==> src/rtl/call_return_ctrl.sv <==
// CALL/RET sequencer for the flag+data LIFO stack: issues push/pop strobes,
// tracks depth, flags overflow/underflow and hands the restored PC/flags back.
module call_return_ctrl #(
    parameter int DATA_W  = 8,
    parameter int FLAG_W  = 4,
    parameter int DEPTH   = 16,
    parameter int DEPTH_W = 5
) (
    input  logic               CLK,
    input  logic               RESET,
    input  logic               call_req,
    input  logic               ret_req,
    input  logic [DATA_W-1:0]  pc,
    input  logic [DATA_W-1:0]  target_addr,
    input  logic [FLAG_W-1:0]  flags_in,
    input  logic [DATA_W-1:0]  stk_data_in,
    input  logic [FLAG_W-1:0]  stk_flag_in,
    output logic               stk_push,
    output logic               stk_pop,
    output logic               stk_drive,
    output logic [DATA_W-1:0]  stk_data_out,
    output logic [FLAG_W-1:0]  stk_flag_out,
    output logic               pc_load,
    output logic [DATA_W-1:0]  pc_next,
    output logic               flags_load,
    output logic [FLAG_W-1:0]  flags_next,
    output logic               busy,
    output logic [DEPTH_W-1:0] depth,
    output logic               ovf_err,
    output logic               unf_err
);

    typedef enum logic [2:0] {IDLE, PUSH, JUMP, POP, RESTORE} state_t;

    state_t              state, state_nxt;
    logic [DATA_W-1:0]   ret_addr, target, rest_pc;
    logic [FLAG_W-1:0]   saved_flags, rest_flags;
    logic                accept_call, ovf_set, unf_set;
    logic                full, empty;

    assign full  = (depth == DEPTH_W'(DEPTH));
    assign empty = (depth == '0);

    // NOTE: every output and helper gets a default first so no path leaves a latch.
    always_comb begin
        state_nxt    = state;
        accept_call  = 1'b0;
        ovf_set      = 1'b0;
        unf_set      = 1'b0;
        stk_push     = 1'b0;
        stk_pop      = 1'b0;
        stk_drive    = 1'b0;
        stk_data_out = '0;
        stk_flag_out = '0;
        pc_load      = 1'b0;
        pc_next      = '0;
        flags_load   = 1'b0;
        flags_next   = '0;
        busy         = (state != IDLE);
        unique case (state)
            IDLE: begin
                // CALL has priority; a simultaneous RET is dropped.
                if (call_req) begin
                    if (full) ovf_set = 1'b1;
                    else begin
                        accept_call = 1'b1;
                        state_nxt   = PUSH;
                    end
                end else if (ret_req) begin
                    if (empty) unf_set = 1'b1;
                    else       state_nxt = POP;
                end
            end
            PUSH: begin
                stk_push     = 1'b1;
                stk_drive    = 1'b1;
                stk_data_out = ret_addr;
                stk_flag_out = saved_flags;
                state_nxt    = JUMP;
            end
            JUMP: begin
                pc_load   = 1'b1;
                pc_next   = target;
                state_nxt = IDLE;
            end
            POP: begin
                stk_pop   = 1'b1;
                state_nxt = RESTORE;
            end
            RESTORE: begin
                pc_load    = 1'b1;
                flags_load = 1'b1;
                pc_next    = rest_pc;
                flags_next = rest_flags;
                state_nxt  = IDLE;
            end
            default: state_nxt = IDLE;
        endcase
    end

    // NOTE: sequential state uses non-blocking assignments so all registers update together.
    always_ff @(posedge CLK or posedge RESET) begin
        if (RESET) begin
            state   <= IDLE;
            depth   <= '0;
            ovf_err <= 1'b0;
            unf_err <= 1'b0;
        end else begin
            state   <= state_nxt;
            ovf_err <= ovf_err | ovf_set;
            unf_err <= unf_err | unf_set;
            if (state == PUSH)     depth <= depth + DEPTH_W'(1);
            else if (state == POP) depth <= depth - DEPTH_W'(1);
        end
    end

    // NOTE: the capture registers are reset too, so no stale value can reach the data outputs.
    always_ff @(posedge CLK or posedge RESET) begin
        if (RESET) begin
            ret_addr    <= '0;
            target      <= '0;
            saved_flags <= '0;
            rest_pc     <= '0;
            rest_flags  <= '0;
        end else begin
            if (accept_call) begin
                ret_addr    <= pc + DATA_W'(1);
                target      <= target_addr;
                saved_flags <= flags_in;
            end
            if (state == POP) begin
                rest_pc    <= stk_data_in;
                rest_flags <= stk_flag_in;
            end
        end
    end

endmodule

==> config.mk <==
export PLATFORM = ihp-sg13g2
export DESIGN_NAME = call_return_ctrl
export DESIGN_NICKNAME = d
export VERILOG_FILES = /design/src/rtl/call_return_ctrl.sv
export SDC_FILE = /design/constraint.sdc
export NUM_CORES = 1
export LEC_CHECK = 0
export ABC_AREA = 0
export BUFFER_PORTS_ARGS = -buffer_cell sg13g2_buf_2
export CORE_MARGIN = 22
export CORE_UTILIZATION = 55
export DETAILED_ROUTE_END_ITERATION = 10
export PLACE_DENSITY = 0.87
export SYNTH_ARGS = -nofsm -noshare
export SYNTH_HDL_FRONTEND = slang
export SYNTH_SLANG_ARGS = --single-unit
==> constraint.sdc <==
create_clock -name CLK -period 1.7 [get_ports CLK]
set_input_delay 0.17 -clock CLK [delete_from_list [all_inputs] [get_ports CLK]]
set_output_delay 0.17 -clock CLK [all_outputs]
set_load 0.03 [all_outputs]
==> results of run 1 <==
-- layout make-up --
type                            instances  area share (%)
Inverter                                7          0.8488
Multi-Input combinational cell        118           32.62
Clock buffer                            9           2.910
Sequential cell                        42           45.84
Clock inverter                          6          0.7276
Timing Repair Buffer                   87           17.06
-- power groups by stage --
| stage | combinational (mW) | clock [mW] | sequential, mW |
|---|---|---|---|
| CTS | 1.35 | 0.431 | 2.21 |
| finish | 1.34 | 0.424 | 2.21 |
| global placement | 1.31 | 0 | 2.21 |
| floorplan | 0.957 | 0 | 2.21 |
| detailed placement | 1.35 | 0 | 2.22 |
| global route | 1.44 | 0.468 | 2.25 |
-- cells by family after synthesis --
logic type	after synthesis	synth area share, %
AND/OR/NAND/NOR	59	14.87
AO/OA/AOI/OAI	14	3.979
multiplexers	32	15.76
XOR/XNOR	13	5.121
buffers and inverters	16	4.432
flip-flops	42	55.84
-- cell usage after synthesis, types with 3 or more instances --
| library cell | instances |
|---|---|
| buf_8 | 3 |
| xor2_1 | 4 |
| nand2_1 | 5 |
| nor2b_1 | 3 |
| xnor2_1 | 9 |
| o21ai_1 | 3 |
| nand3_1 | 3 |
| dfrbpq_1 | 42 |
| inv_1 | 7 |
| mux2_1 | 32 |
| and2_1 | 20 |
| nor2_1 | 13 |
| buf_1 | 3 |
| a22oi_1 | 9 |
-- critical path: cells and delay by family (launching register included) --
family	cells	cell delay (ps)
buffers and inverters	2	360
DFF	1	250
and+or+nand+nor	2	470
-- registers in the layout, indices dropped and copies added (netlist names) --
register     count
ret_addr         8
unf_err          1
saved_flags      4
rest_pc          8
rest_flags       4
depth            5
ovf_err          1
state            3
target           8
-- routing by layer --
metal   GRT usage (%)  wire length [um]
Metal5              0                 0
Metal4              0                48
Metal3          10.76              3514
Metal2          15.64              3786
-- worst min path at each step --
stage	end	cells past startpoint
2_1_floorplan	state[0]	2
3_3_place_gp	unf_err	1
3_5_place_dp	unf_err	1
4_1_cts	saved_flags[1]	2
5_1_grt	rest_flags[0]	2
6_report	state[0]	3
-- cells in the final DEF (no fill, tap or decap), types with 3 or more instances in the layout --
cell / count
o21ai_1: 3
nor2b_1: 3
xnor2_1: 9
buf_2: 74
inv_1: 13
nand2_1: 5
xor2_1: 4
nand3_1: 3
dfrbpq_1: 42
mux2_1: 32
and2_1: 20
nor2_1: 13
a22oi_1: 9
buf_4: 9
buf_1: 13
-- per-stage QoR --
| step | util (%) | hold slack [ps] | setup WS, ps | cells | instance area [sq um] |
|---|---|---|---|---|---|
| floorplan | - | 280.4 | 590.0 | 176 | 3685 |
| global placement | 66.78 | 272.4 | 451.6 | 254 | 4326 |
| detailed placement | 66.78 | 277.1 | 429.3 | 254 | 4326 |
| CTS | 69.30 | 129.1 | 190.2 | 269 | 4489 |
| global route | 69.30 | 113.1 | 105.8 | 269 | 4489 |
| finish | 69.30 | 133.6 | 220.8 | 269 | 4489 |
==> results.py, run 1 <==
metrics = {
    "run_status": {
        "outcome": "complete, no violations",
    },
    "cts": {
        "postCtsSetupRepairBufs": 0,
        "cts_htree_levels": 3,
        "clk_latency_ps": 230,
        "cts_hold_buf": 0,
        "clkTransAtPathRegs_ps": 40,
        "cts.sinks": 42,
        "cts_root_buffer": "buf_4",
        "post_cts_resize_count": 0,
        "cts_tree": "built",
        "cts_max_path_buffers": 2,
        "cts_made_buffers": 9,
    },
    "job": {
        "drv_cap": 0,
    },
    "timing": {
        "finalSetupViolCount": 0,
        "min_period_ps": 1479,
        "tns_ps": 0,
        "drv_slew": 0,
        "tightest_slew_ps": 255.3,
        "hold_viol": 0,
        "finClkSkew_ps": 4.784,
        "max_clock_freq_mhz": 676.0,
        "grt_setup_unrepaired": "no",
        "drv_fanout": 0,
        "slew_headroom_pct": 89.82,
        "post-route-period-util_pct": 87.01,
    },
    "floorplanning": {
        "ios": 73,
        "die_h_um": 125.9,
        "start_util_pct": 56.89,
        "dieArea_sq_mm": 0.01584,
        "core_area_sq_mm": 0.006477,
        "tap_cells": 0,
        "die_w_um": 125.9,
        "rows": 21,
    },
    "setup_path": {
        "timing.rr.start": "depth[0]",
        "slowest_stage": "dfrbpq_1",
        "path_cells": "nor2b_2, and2_1, buf_2, buf_2",
        "cp.required_ps": 1530,
        "path_class": "reg2out",
        "cp.arrival_ps": 1310,
        "startpoint_type": "flop",
        "crit_end": "stk_pop",
        "reg2reg_setup_slack_ps": 430,
        "reg2reg_to": "target[6]",
        "cp_slowest_stage_delay_ps": 250,
        "r2r_cells": 5,
        "setup.worst_path.start": "state[0]",
        "crit_top_cell": "buf_2",
        "cp_max_fo": 8,
        "setup.worst_path.end_class": "output port",
    },
    "drt": {
        "vias": 1515,
        "postRouteAntennaNets": 0,
        "post_drt_wl_per_cell_um": 27.32,
        "drt-vias-per-instance": 5.632,
        "first_pass_iters": 4,
        "drc_errors": 0,
        "wirelength_um": 7349,
        "drtIter0Drc": 96,
    },
    "power_and_ir_drop": {
        "intPower_mw": 2.823,
        "p_sw_mw": 1.142,
        "pwr-share-clk_pct": 10.7,
        "swShare_pct": 28.79,
        "totalPowerFinal_mw": 3.965,
        "power.density_mw_per_mm2": 883.3,
        "p_seq_share_pct": 55.6,
        "leakage_nw": 152.5,
        "p_comb_share_pct": 33.7,
        "peakVddDrop_mv": 7.012,
    },
    "cells_and_area": {
        "fill_cells": 307,
        "multi_input_area_sq_mm": 0.001464,
        "diodes": 0,
        "final_nets": 301,
        "area_delta_synth_final_pct": 21.81,
        "drive_gt1_share_pct": 33.09,
        "seq_area_sq_mm": 0.002058,
    },
    "synthesis": {
        "synth_cells": 176,
        "ys_types": 29,
        "ys_warn_count": 1,
        "ys_seq_area_share_pct": 55.84,
        "ys_ff_latch": 42,
        "synth.area.top_cells": "dfrbpq_1 56%, mux2_1 16%, and2_1 4.9%",
        "syn-cell-area_sq_mm": 0.003685,
        "synth_top_area_share_pct": 55.84,
        "synth.avg_cell_area_sq_um": 20.94,
        "syn_nets": 212,
        "synth_top_area_cell": "dfrbpq_1",
        "synth_flop_cell": "dfrbpq_1",
    },
    "global_route": {
        "grt_max_degree": 9,
        "overflow": 0,
        "antenna_found_initial": 0,
        "grt_pass1_vias": 1650,
        "grt_pass1_wl_um": 11070,
        "grt_usage_pct": 6.451,
    },
    "placed_design": {
        "hpwlAfterDp_um": 5825,
        "io_buffers": 72,
        "gp_congestion": 0.5562,
    },
    "worst_hold_path": {
        "hold_path_class": "in2reg",
        "min_from": "call_req",
    },
}
Note: power is estimated with default switching activity, not from simulation.
==> run 2: changes to the inputs <==
CELL_PAD_IN_SITES_DETAIL_PLACEMENT = 0   (was not set)
CELL_PAD_IN_SITES_GLOBAL_PLACEMENT = 1   (was not set)
CORE_UTILIZATION = 44   (was 55)
PLACE_DENSITY = not set   (was 0.87)
PLACE_DENSITY_LB_ADDON = 0.1   (was not set)
==> results.py, run 2 (synthesis results as in run 1) <==
metrics = {
    "cells_and_area": {
        "drive_gt1_share_pct": 33.46,
        "reg.largest.list": "rest_pc (8), ret_addr (8), target (8)",
        "multi_input_area_sq_mm": 0.001464,
        "seq_area_sq_mm": 0.002058,
        "fin_util_pct": 54.91,
        "final_cell_mix": "74 x buf_2, 42 x dfrbpq_1, 32 x mux2_1",
        "area_delta_synth_final_pct": 23.29,
        "layout_commonest_cell": "buf_2",
        "final_nets": 304,
        "fill_cells": 456,
        "diodes": 0,
    },
    "floorplanning": {
        "die_w_um": 135.5,
        "tap_cells": 0,
        "dieArea_sq_mm": 0.01836,
        "core_area_sq_mm": 0.008274,
        "start_util_pct": 44.54,
        "die_h_um": 135.5,
        "rows": 24,
        "ios": 73,
    },
    "cts": {
        "clkTransAtPathRegs_ps": 40,
        "postCtsSetupRepairBufs": 0,
        "cts_root_buffer": "buf_4",
        "cts_made_buffers": 9,
        "cts_htree_levels": 3,
        "clk_latency_ps": 230,
        "cts_hold_buf": 0,
        "cts_max_path_buffers": 2,
        "post_cts_resize_count": 0,
        "cts_tree": "built",
        "cts.sinks": 42,
    },
    "timing": {
        "post-route-period-util_pct": 90.12,
        "whs_ps": 131.2,
        "grt_setup_unrepaired": "no",
        "tightest_slew_ps": 251.0,
        "setup_ws_ps": 168.0,
        "hold_viol": 0,
        "min_period_ps": 1532,
        "max_clock_freq_mhz": 652.7,
        "drv_fanout": 0,
        "finClkSkew_ps": 4.820,
        "finalSetupViolCount": 0,
        "tns_ps": 0,
        "slew_headroom_pct": 89.99,
        "drv_slew": 0,
    },
    "job": {
        "drv_cap": 0,
    },
    "global_route": {
        "grt_pass1_wl_um": 10650,
        "grt_max_degree": 9,
        "antenna_found_initial": 0,
        "grt_usage_pct": 5.598,
        "grt_pass1_vias": 1611,
        "overflow": 0,
    },
    "setup_path": {
        "cp.arrival_ps": 1360,
        "cp_max_fo": 8,
        "startpoint_type": "flop",
        "path_class": "reg2out",
        "setup.worst_path.end_class": "output port",
        "cp.required_ps": 1530,
    },
    "drt": {
        "wl_metal2_um": 3650,
        "drtIter0Drc": 64,
        "metal3_length_um": 3530,
        "wirelength_um": 7180,
        "drc_errors": 0,
        "post_drt_wl_per_cell_um": 26.40,
        "vias": 1486,
        "wl_metal4_um": 0,
        "first_pass_iters": 4,
        "postRouteAntennaNets": 0,
        "drt-vias-per-instance": 5.463,
    },
    "worst_hold_path": {
        "hold_path_class": "in2reg",
    },
    "placed_design": {
        "hpwlAfterDp_um": 5790,
        "gp_congestion": 0.5356,
        "dp_worst_setup_slack_ps": 415.6,
        "io_buffers": 72,
    },
    "power_and_ir_drop": {
        "totalPowerFinal_mw": 3.981,
        "peakVddDrop_mv": 5.924,
        "leakage_nw": 262.4,
        "power.density_mw_per_mm2": 876.3,
    },
    "run_status": {
        "outcome": "complete, no violations",
    },
}
==> run 2: metal layers <==
layer | global-route usage, % | part of all wire, % | vias to the layer above
Metal4 | 0 | 0 | 0
Metal3 | 9.576 | 49 | 0
Metal2 | 13.25 | 51 | 670
Metal5 | 0 | 0 | -
Metal1 | - | - | 816
==> run 2: final cells by class <==
type | count | share of cell area, %
flip-flops and latches | 42 | 45.29
multi-input cells | 118 | 32.23
repair buffers | 90 | 18.05
clock buffers | 9 | 2.875
inverters | 7 | 0.8387
clock inverters | 6 | 0.7188
==> run 2: critical path: stages, from the launching register on <==
cell and delay (ps):
dfrbpq_1 260, nor2b_2 210, and2_1 140, buf_1 160, buf_1 140, and2_1 100, buf_2 110
==> run 2: power breakdown <==
group	switching (mW)	internal (mW)
logic	0.694	0.661
clock network	0.223	0.205
registers	0.206	1.99
total	1.12	2.86
==> run 2: per-stage QoR <==
step	area (sq um)	std cells
final	4543	272
after global placement	4373	256
after CTS	4543	272
after floorplan	3685	176
after detailed placement	4380	257
after global routing	4543	272
==> run 2: final timing paths <==
check                       startpoint              end  slack, ps  depth (start not counted)
max in group asynchronous        RESET          ovf_err        990                          4
setup reg to reg              state[0]       rest_pc[5]        470                          4
hold / removal             flags_in[0]   saved_flags[0]        130                          2
setup / recovery              state[0]  stk_flag_out[0]        170                          6
hold reg to reg                unf_err          unf_err        290                          1
min in group asynchronous        RESET       rest_pc[3]        260                          2
==> run 3: changes to the inputs <==
CORE_UTILIZATION = 41   (was 44)
CTS_BUF_LIST = sg13g2_buf_16   (was not set)
clock period = 1.6 ns   (was 1.7 ns; I/O delays follow)
==> results.py, run 3 (synthesis results as in run 1) <==
metrics = {
    "power_and_ir_drop": {
        "totalPowerFinal_mw": 4.909,
        "leakage_nw": 265.0,
        "power.density_mw_per_mm2": 1026,
        "peakVddDrop_mv": 6.069,
    },
    "floorplanning": {
        "dieArea_sq_mm": 0.01927,
        "die_w_um": 138.8,
        "rows": 24,
        "ios": 73,
        "core_area_sq_mm": 0.008578,
        "start_util_pct": 42.96,
        "die_h_um": 138.8,
        "tap_cells": 0,
    },
    "cts": {
        "cts_max_path_buffers": 2,
        "cts_made_buffers": 9,
        "clk_latency_ps": 160,
        "cts_tree": "built",
        "cts.sinks": 42,
        "cts_root_buffer": "buf_16",
        "post_cts_resize_count": 0,
        "clkTransAtPathRegs_ps": 20,
        "cts_htree_levels": 3,
        "cts_hold_buf": 0,
        "postCtsSetupRepairBufs": 0,
    },
    "timing": {
        "tightest_slew_ps": 234.1,
        "drv_fanout": 0,
        "post-route-period-util_pct": 87.95,
        "finClkSkew_ps": 2.330,
        "setup_ws_ps": 192.7,
        "finalSetupViolCount": 0,
        "grt_setup_unrepaired": "no",
        "slew_headroom_pct": 90.66,
        "drv_slew": 0,
        "min_period_ps": 1407,
        "hold_viol": 0,
        "max_clock_freq_mhz": 710.6,
        "whs_ps": 186.7,
        "tns_ps": 0,
    },
    "global_route": {
        "grt_pass1_wl_um": 11310,
        "overflow": 0,
        "grt_max_degree": 9,
        "grt_usage_pct": 5.447,
        "antenna_found_initial": 0,
        "grt_pass1_vias": 1699,
    },
    "setup_path": {
        "path_class": "reg2out",
        "slowest_stage": "buf_1",
        "cp.arrival_ps": 1250,
        "startpoint_type": "flop",
        "setup.worst_path.end_class": "output port",
        "cp_slowest_stage_delay_ps": 260,
        "reg2reg_setup_slack_ps": 360,
        "cp.required_ps": 1440,
        "path_cells": "nor2b_2, and2_1, buf_1, buf_2",
        "cp_max_fo": 8,
    },
    "cells_and_area": {
        "reg.largest.list": "rest_pc (8), ret_addr (8), target (8)",
        "final-instance-count-excl-fill": 271,
        "fin_util_pct": 55.77,
        "fill_cells": 494,
        "area_delta_synth_final_pct": 29.84,
        "diodes": 0,
        "final_nets": 303,
        "final_cell_mix": "72 x buf_2, 42 x dfrbpq_1, 32 x mux2_1",
        "layout_commonest_cell": "buf_2",
        "drive_gt1_share_pct": 32.47,
        "design_area_sq_mm": 0.004785,
    },
    "placed_design": {
        "dp_worst_setup_slack_ps": 334.1,
        "place_inst": 256,
        "gp_congestion": 0.5443,
        "io_buffers": 72,
        "hpwlAfterDp_um": 5950,
        "place_area_sq_mm": 0.004344,
    },
    "drt": {
        "drt-vias-per-instance": 5.458,
        "first_pass_iters": 4,
        "wl_metal4_um": 5,
        "postRouteAntennaNets": 0,
        "routed.top_layer": "Metal4",
        "post_drt_wl_per_cell_um": 27.20,
        "drc_errors": 0,
        "drtIter0Drc": 67,
        "metal3_length_um": 3648,
        "wirelength_um": 7371,
        "vias": 1479,
        "wl_metal2_um": 3718,
    },
    "run_status": {
        "outcome": "complete, no violations",
    },
    "worst_hold_path": {
        "hold_path_class": "in2reg",
    },
    "job": {
        "drv_cap": 0,
    },
}
run 3: worst max-delay path: cells and delay by family, from the launching register on:
family | cells | cell delay, ps
buffers and inverters | 2 | 450
and+or+nand+nor | 2 | 430
DFF | 1 | 210
run 3: layer usage:
layer | up-vias | GRT usage (%)
Metal1 | 815 | -
Metal2 | 662 | 12.31
Metal3 | 2 | 9.741
Metal4 | 0 | 0
Metal5 | - | 0
run 3: power breakdown:
part | switching (mW) | total [mW] | internal (mW)
registers | 0.221 | 2.35 | 2.12
clock network | 0.335 | 1.16 | 0.827
logic | 0.734 | 1.40 | 0.667
run 3: cell type report:
cell class	instances	area, sq um	area share [%]
clock buffer	9	408.2	8.532
inverter	7	38.10	0.7964
clock inverter	6	32.66	0.6826
timing repair buffer	89	783.8	16.38
multi-input combinational	118	1464	30.60
sequential	42	2058	43.00
run 3: worst paths after layout:
check,from,cells after the start,to
worst max register to register,state[0],4,rest_pc[3]
worst max-delay path,state[0],4,stk_pop
worst min register to register,ovf_err,2,ovf_err
min in group asynchronous,RESET,2,rest_pc[6]
max in group asynchronous,RESET,4,state[2]
worst min-delay path,stk_data_in[6],2,rest_pc[6]
